File: src/rtl/mult_pkg.sv
// mult_pkg: control bundle and FSM state types shared by the Booth multiplier
// datapath (mult) and its sequencer (booth_ctrl).
package mult_pkg;
  typedef struct packed {
    logic load_A;
    logic load_B;
    logic load_add;
    logic shift_HQ_LQ_Q_1;
    logic add_sub;
  } mult_control_t;

  typedef enum logic [2:0] {IDLE, CLEAR, LOAD, CHECK, SHIFT, DONE} state_t;
endpackage

File: src/rtl/booth_ctrl.sv
// booth_ctrl: radix-2 Booth sequencer; one CHECK/SHIFT pair per operand bit,
// 2N+3 cycles from accepted start to the done pulse.
module booth_ctrl
  import mult_pkg::*;
#(
  parameter int N = 8
) (
  input  logic          clk,
  input  logic          rst,
  input  logic          start,
  input  logic [1:0]    Q_LSB,
  output mult_control_t mult_control,
  output logic          dp_clr,
  output logic          busy,
  output logic          done
);
  localparam int CW = $clog2(N + 1);
  state_t state, state_next;
  logic [CW-1:0] cnt, cnt_next, cnt_inc;
  assign cnt_inc = cnt + 1'b1;
  always_ff @(posedge clk or negedge rst) begin
    if (!rst) begin
      state <= IDLE;
      cnt   <= '0;
    end else begin
      state <= state_next;
      cnt   <= cnt_next;
    end
  end
  always_comb begin
    state_next   = state;
    cnt_next     = cnt;
    mult_control = '0;
    dp_clr       = 1'b0;
    done         = 1'b0;
    busy         = state != IDLE;
    case (state)
      IDLE:  state_next = start ? CLEAR : IDLE;
      CLEAR: begin
        dp_clr     = 1'b1;
        state_next = LOAD;
      end
      LOAD: begin
        mult_control.load_A = 1'b1;
        mult_control.load_B = 1'b1;
        cnt_next            = '0;
        state_next          = CHECK;
      end
      // 01 subtracts M, 10 adds M, 00/11 leaves HQ alone
      CHECK: begin
        mult_control.load_add = Q_LSB[1] ^ Q_LSB[0];
        mult_control.add_sub  = Q_LSB == 2'b01;
        state_next            = SHIFT;
      end
      SHIFT: begin
        mult_control.shift_HQ_LQ_Q_1 = 1'b1;
        cnt_next                     = cnt_inc;
        state_next                   = cnt_inc == CW'(N) ? DONE : CHECK;
      end
      DONE: begin
        done       = 1'b1;
        state_next = IDLE;
      end
      default: state_next = IDLE;
    endcase
  end
endmodule

File: config.mk
export PLATFORM = asap7
export DESIGN_NAME = booth_ctrl
export DESIGN_NICKNAME = d
export VERILOG_FILES = /design/src/rtl/mult_pkg.sv /design/src/rtl/booth_ctrl.sv
export SDC_FILE = /design/constraint.sdc
export NUM_CORES = 1
export LEC_CHECK = 0
export BUFFER_PORTS_ARGS = -buffer_cell BUFx2_ASAP7_75t_R
export CORE_AREA = 0.5 0.5 4.6 4.8
export CORNER = TC
export DETAILED_ROUTE_END_ITERATION = 6
export DIE_AREA = 0 0 5.1 5.3
export GPL_ROUTABILITY_DRIVEN = 0
export PLACE_DENSITY = 0.67
export SETUP_SLACK_MARGIN = 15.0
export SLEW_MARGIN = 20
export SYNTH_ARGS = -nofsm -noshare
export SYNTH_HDL_FRONTEND = slang
export SYNTH_SLANG_ARGS = --single-unit
File: constraint.sdc
# times in ps, capacitances in fF
create_clock -name clk -period 270 [get_ports clk]
set_clock_uncertainty 5 [all_clocks]
set_input_delay 54 -clock clk [delete_from_list [all_inputs] [get_ports clk]]
set_output_delay 54 -clock clk [all_outputs]
set_load 2 [all_outputs]
==> flow_summary.yaml <==
run_status:
  status: "complete, no violations"
sta:
  fmax_mhz: 3920
  slew_violations: 0
  tightest_slew_ps: 49.6
  grt_setup_unrepaired: "true"
  fin_setup_tns_ps: 0
  fin_crit_ps: 255
  final.setup.worst_slack_ps: 15.0
  hold_viol_final: 0
  finalSetupViolCount: 0
  min_period_over_period_pct: 94.5
  slew-limit-headroom_pct: 84.5
critical_path:
  worstSetupPathType: "flop to output pin"
  end_kind: "output pin"
  path_cells: "BUFx3 > AND2x4 > NAND2x2 > INVx4 > BUFx6f"
  cp_slowest_cell: "DFFASRHQNx1"
  crit_arrival_ps: 196
  cp_top_family: "flip-flops"
  cp_max_fo: 6
  critPathLaunchType: "flop"
  crit_required_ps: 211
  crit_buf_inv: 3
  slowest_delay_ps: 65
clocking:
  cts_tree: "built"
  h-tree-depth: 1
  numCtsBuffers: 3
  cts.sinks: 7
  root_buffer: "BUFx2"
  ctsHoldBuffers: 0
  clock_latency_ps: 38
  cts.path.max_buffers: 2
  clkTransAtPathRegs_ps: 16
synthesis:
  yosysTopAreaCell: "DFFASRHQNx1"
  yosysUniqueCellTypes: 24
  syn_avg_cell_area_um2: 0.137
  syn-instance-count: 49
  synth_area_um2: 6.72
  ys_top_cells_by_area: "DFFASRHQNx1 39%, AND3x1 6.5%, AO221x2 4.8%"
  seq_area_frac_synth_pct: 39.5
  synth_top_area_share_pct: 39.5
  ys_ff_latch: 7
  yosysWarnings: 1
layout:
  layout_common_cells: "13 x BUFx2, 13 x BUFx3, 7 x DFFASRHQNx1, 7 x TIEHIx1"
  antenna_cells: 0
  area_growth_pct: 51.6
  fill_cells: 84
  final_nets: 88
  drive_gt1_share_pct: 57.3
placement:
  portBuffers: 12
  place_hpwl_um: 102
  pre_cts_slack_ps: 48.4
run:
  drv_cap: 0
floorplan:
  dieWidth_um: 5.10
  core_area_um2: 16.4
  ios: 13
  die_area_um2: 27.0
  start_util_pct: 41.0
  die_h_um: 5.30
  num_rows: 15
grt:
  track_usage_pct: 7.69
  grt_pass1_vias: 534
  grt_pass1_wl_um: 227
  grt_max_degree: 8
  grt_overflow: 0
route:
  postRouteAntennaNets: 0
  first_pass_iters: 2
  wirelength_um: 137
  drtIter0Drc: 4
  vias: 608
  wl_per_cell_um: 1.22
  vias_per_cell: 5.43
  drc: 0
power_and_ir_drop:
  p_per_area_nw_per_um2: 23400
  power.leakage_uw: 0.00846
  irDropWorstVdd_v: 0.00403
worst_hold_path:
  hold_class: "input port to async pin"
-- metal layers --
layer | GRT usage, % | vias to the layer above | wire, µm
M7 | 0 | - | 0
M6 | 0 | 0 | 0
M5 | 6.16 | 0 | 9
M4 | 1.95 | 10 | 8
M3 | 14.7 | 34 | 74
M2 | 15.1 | 340 | 46
M1 | - | 224 | -
-- kinds of logic after synthesis --
family          count (synthesis)  synth area share [%]
buf+inv                        10                  9.11
other cells                     1                 0.651
xor+xnor                        2                  4.77
compound gates                 10                  18.4
simple gates                   19                  27.5
flops                           7                  39.5
-- metrics by stage --
stage               instance area, µm²  hold WS, ps  cells  util, %  power (µW)
finish                            10.2         4.88    112     62.1         238
global route                      10.2         3.89    112     62.1         247
CTS                               9.87         5.41    110     60.2         227
detailed placement                8.92         48.7     99     54.4         180
global placement                  8.92         48.7     99     54.4         179
floorplan                         6.98         27.8     55        -         147
-- layout make-up --
| type | instances | area, µm² | area share (%) |
|---|---|---|---|
| tie | 7 | 0.306 | 3.00 |
| timing repair buffer | 24 | 2.08 | 20.5 |
| clock buffer | 4 | 0.292 | 2.86 |
| inverter | 9 | 0.569 | 5.58 |
| multi-input combinational | 31 | 3.41 | 33.5 |
| tap | 30 | 0.875 | 8.58 |
| sequential | 7 | 2.65 | 26.0 |
-- synth_stat cells, drive strengths merged --
| master | instances |
|---|---|
| NOR2 | 3 |
| AND2 | 4 |
| OA21 | 2 |
| AND3 | 5 |
| AND4 | 3 |
| AO22 | 1 |
| OR2 | 1 |
| OAI22 | 1 |
| TIEHI | 1 |
| NAND2 | 2 |
| AO21 | 3 |
| OR4 | 1 |
| INV | 9 |
| XOR2 | 2 |
| BUF | 1 |
| AO221 | 2 |
| DFFASRHQN | 7 |
| AOI22 | 1 |
-- report_power, final --
group / internal [µW] / switching [µW]
clock: 14.9 / 12.1
sequential: 38.7 / 9.73
combinational: 88.8 / 74.2
total: 142 / 96.0
-- repair_timing --
item	4_1_cts	5_1_grt
setup buffers	7	2
pin swaps	2	2
endpoints found under the setup margin	4	5
resized for setup	3	5
-- registers in the layout, indices dropped and copies added, names as in the netlist --
| register | count |
|---|---|
| cnt | 4 |
| state | 3 |
-- path summary, 6_finish.rpt --
path	start	end	slack [ps]	cells after the start
min in group clk	start	state[0]	34	2
setup / recovery	state[0]	mult_control[1]	15	5
max in group asynchronous	rst	state[1]	241	1
hold / removal	rst	cnt[0]	5	1
setup reg to reg	state[0]	state[2]	45	5
hold reg to reg	cnt[3]	cnt[3]	72	2
Power figures use the tool's default switching activity.
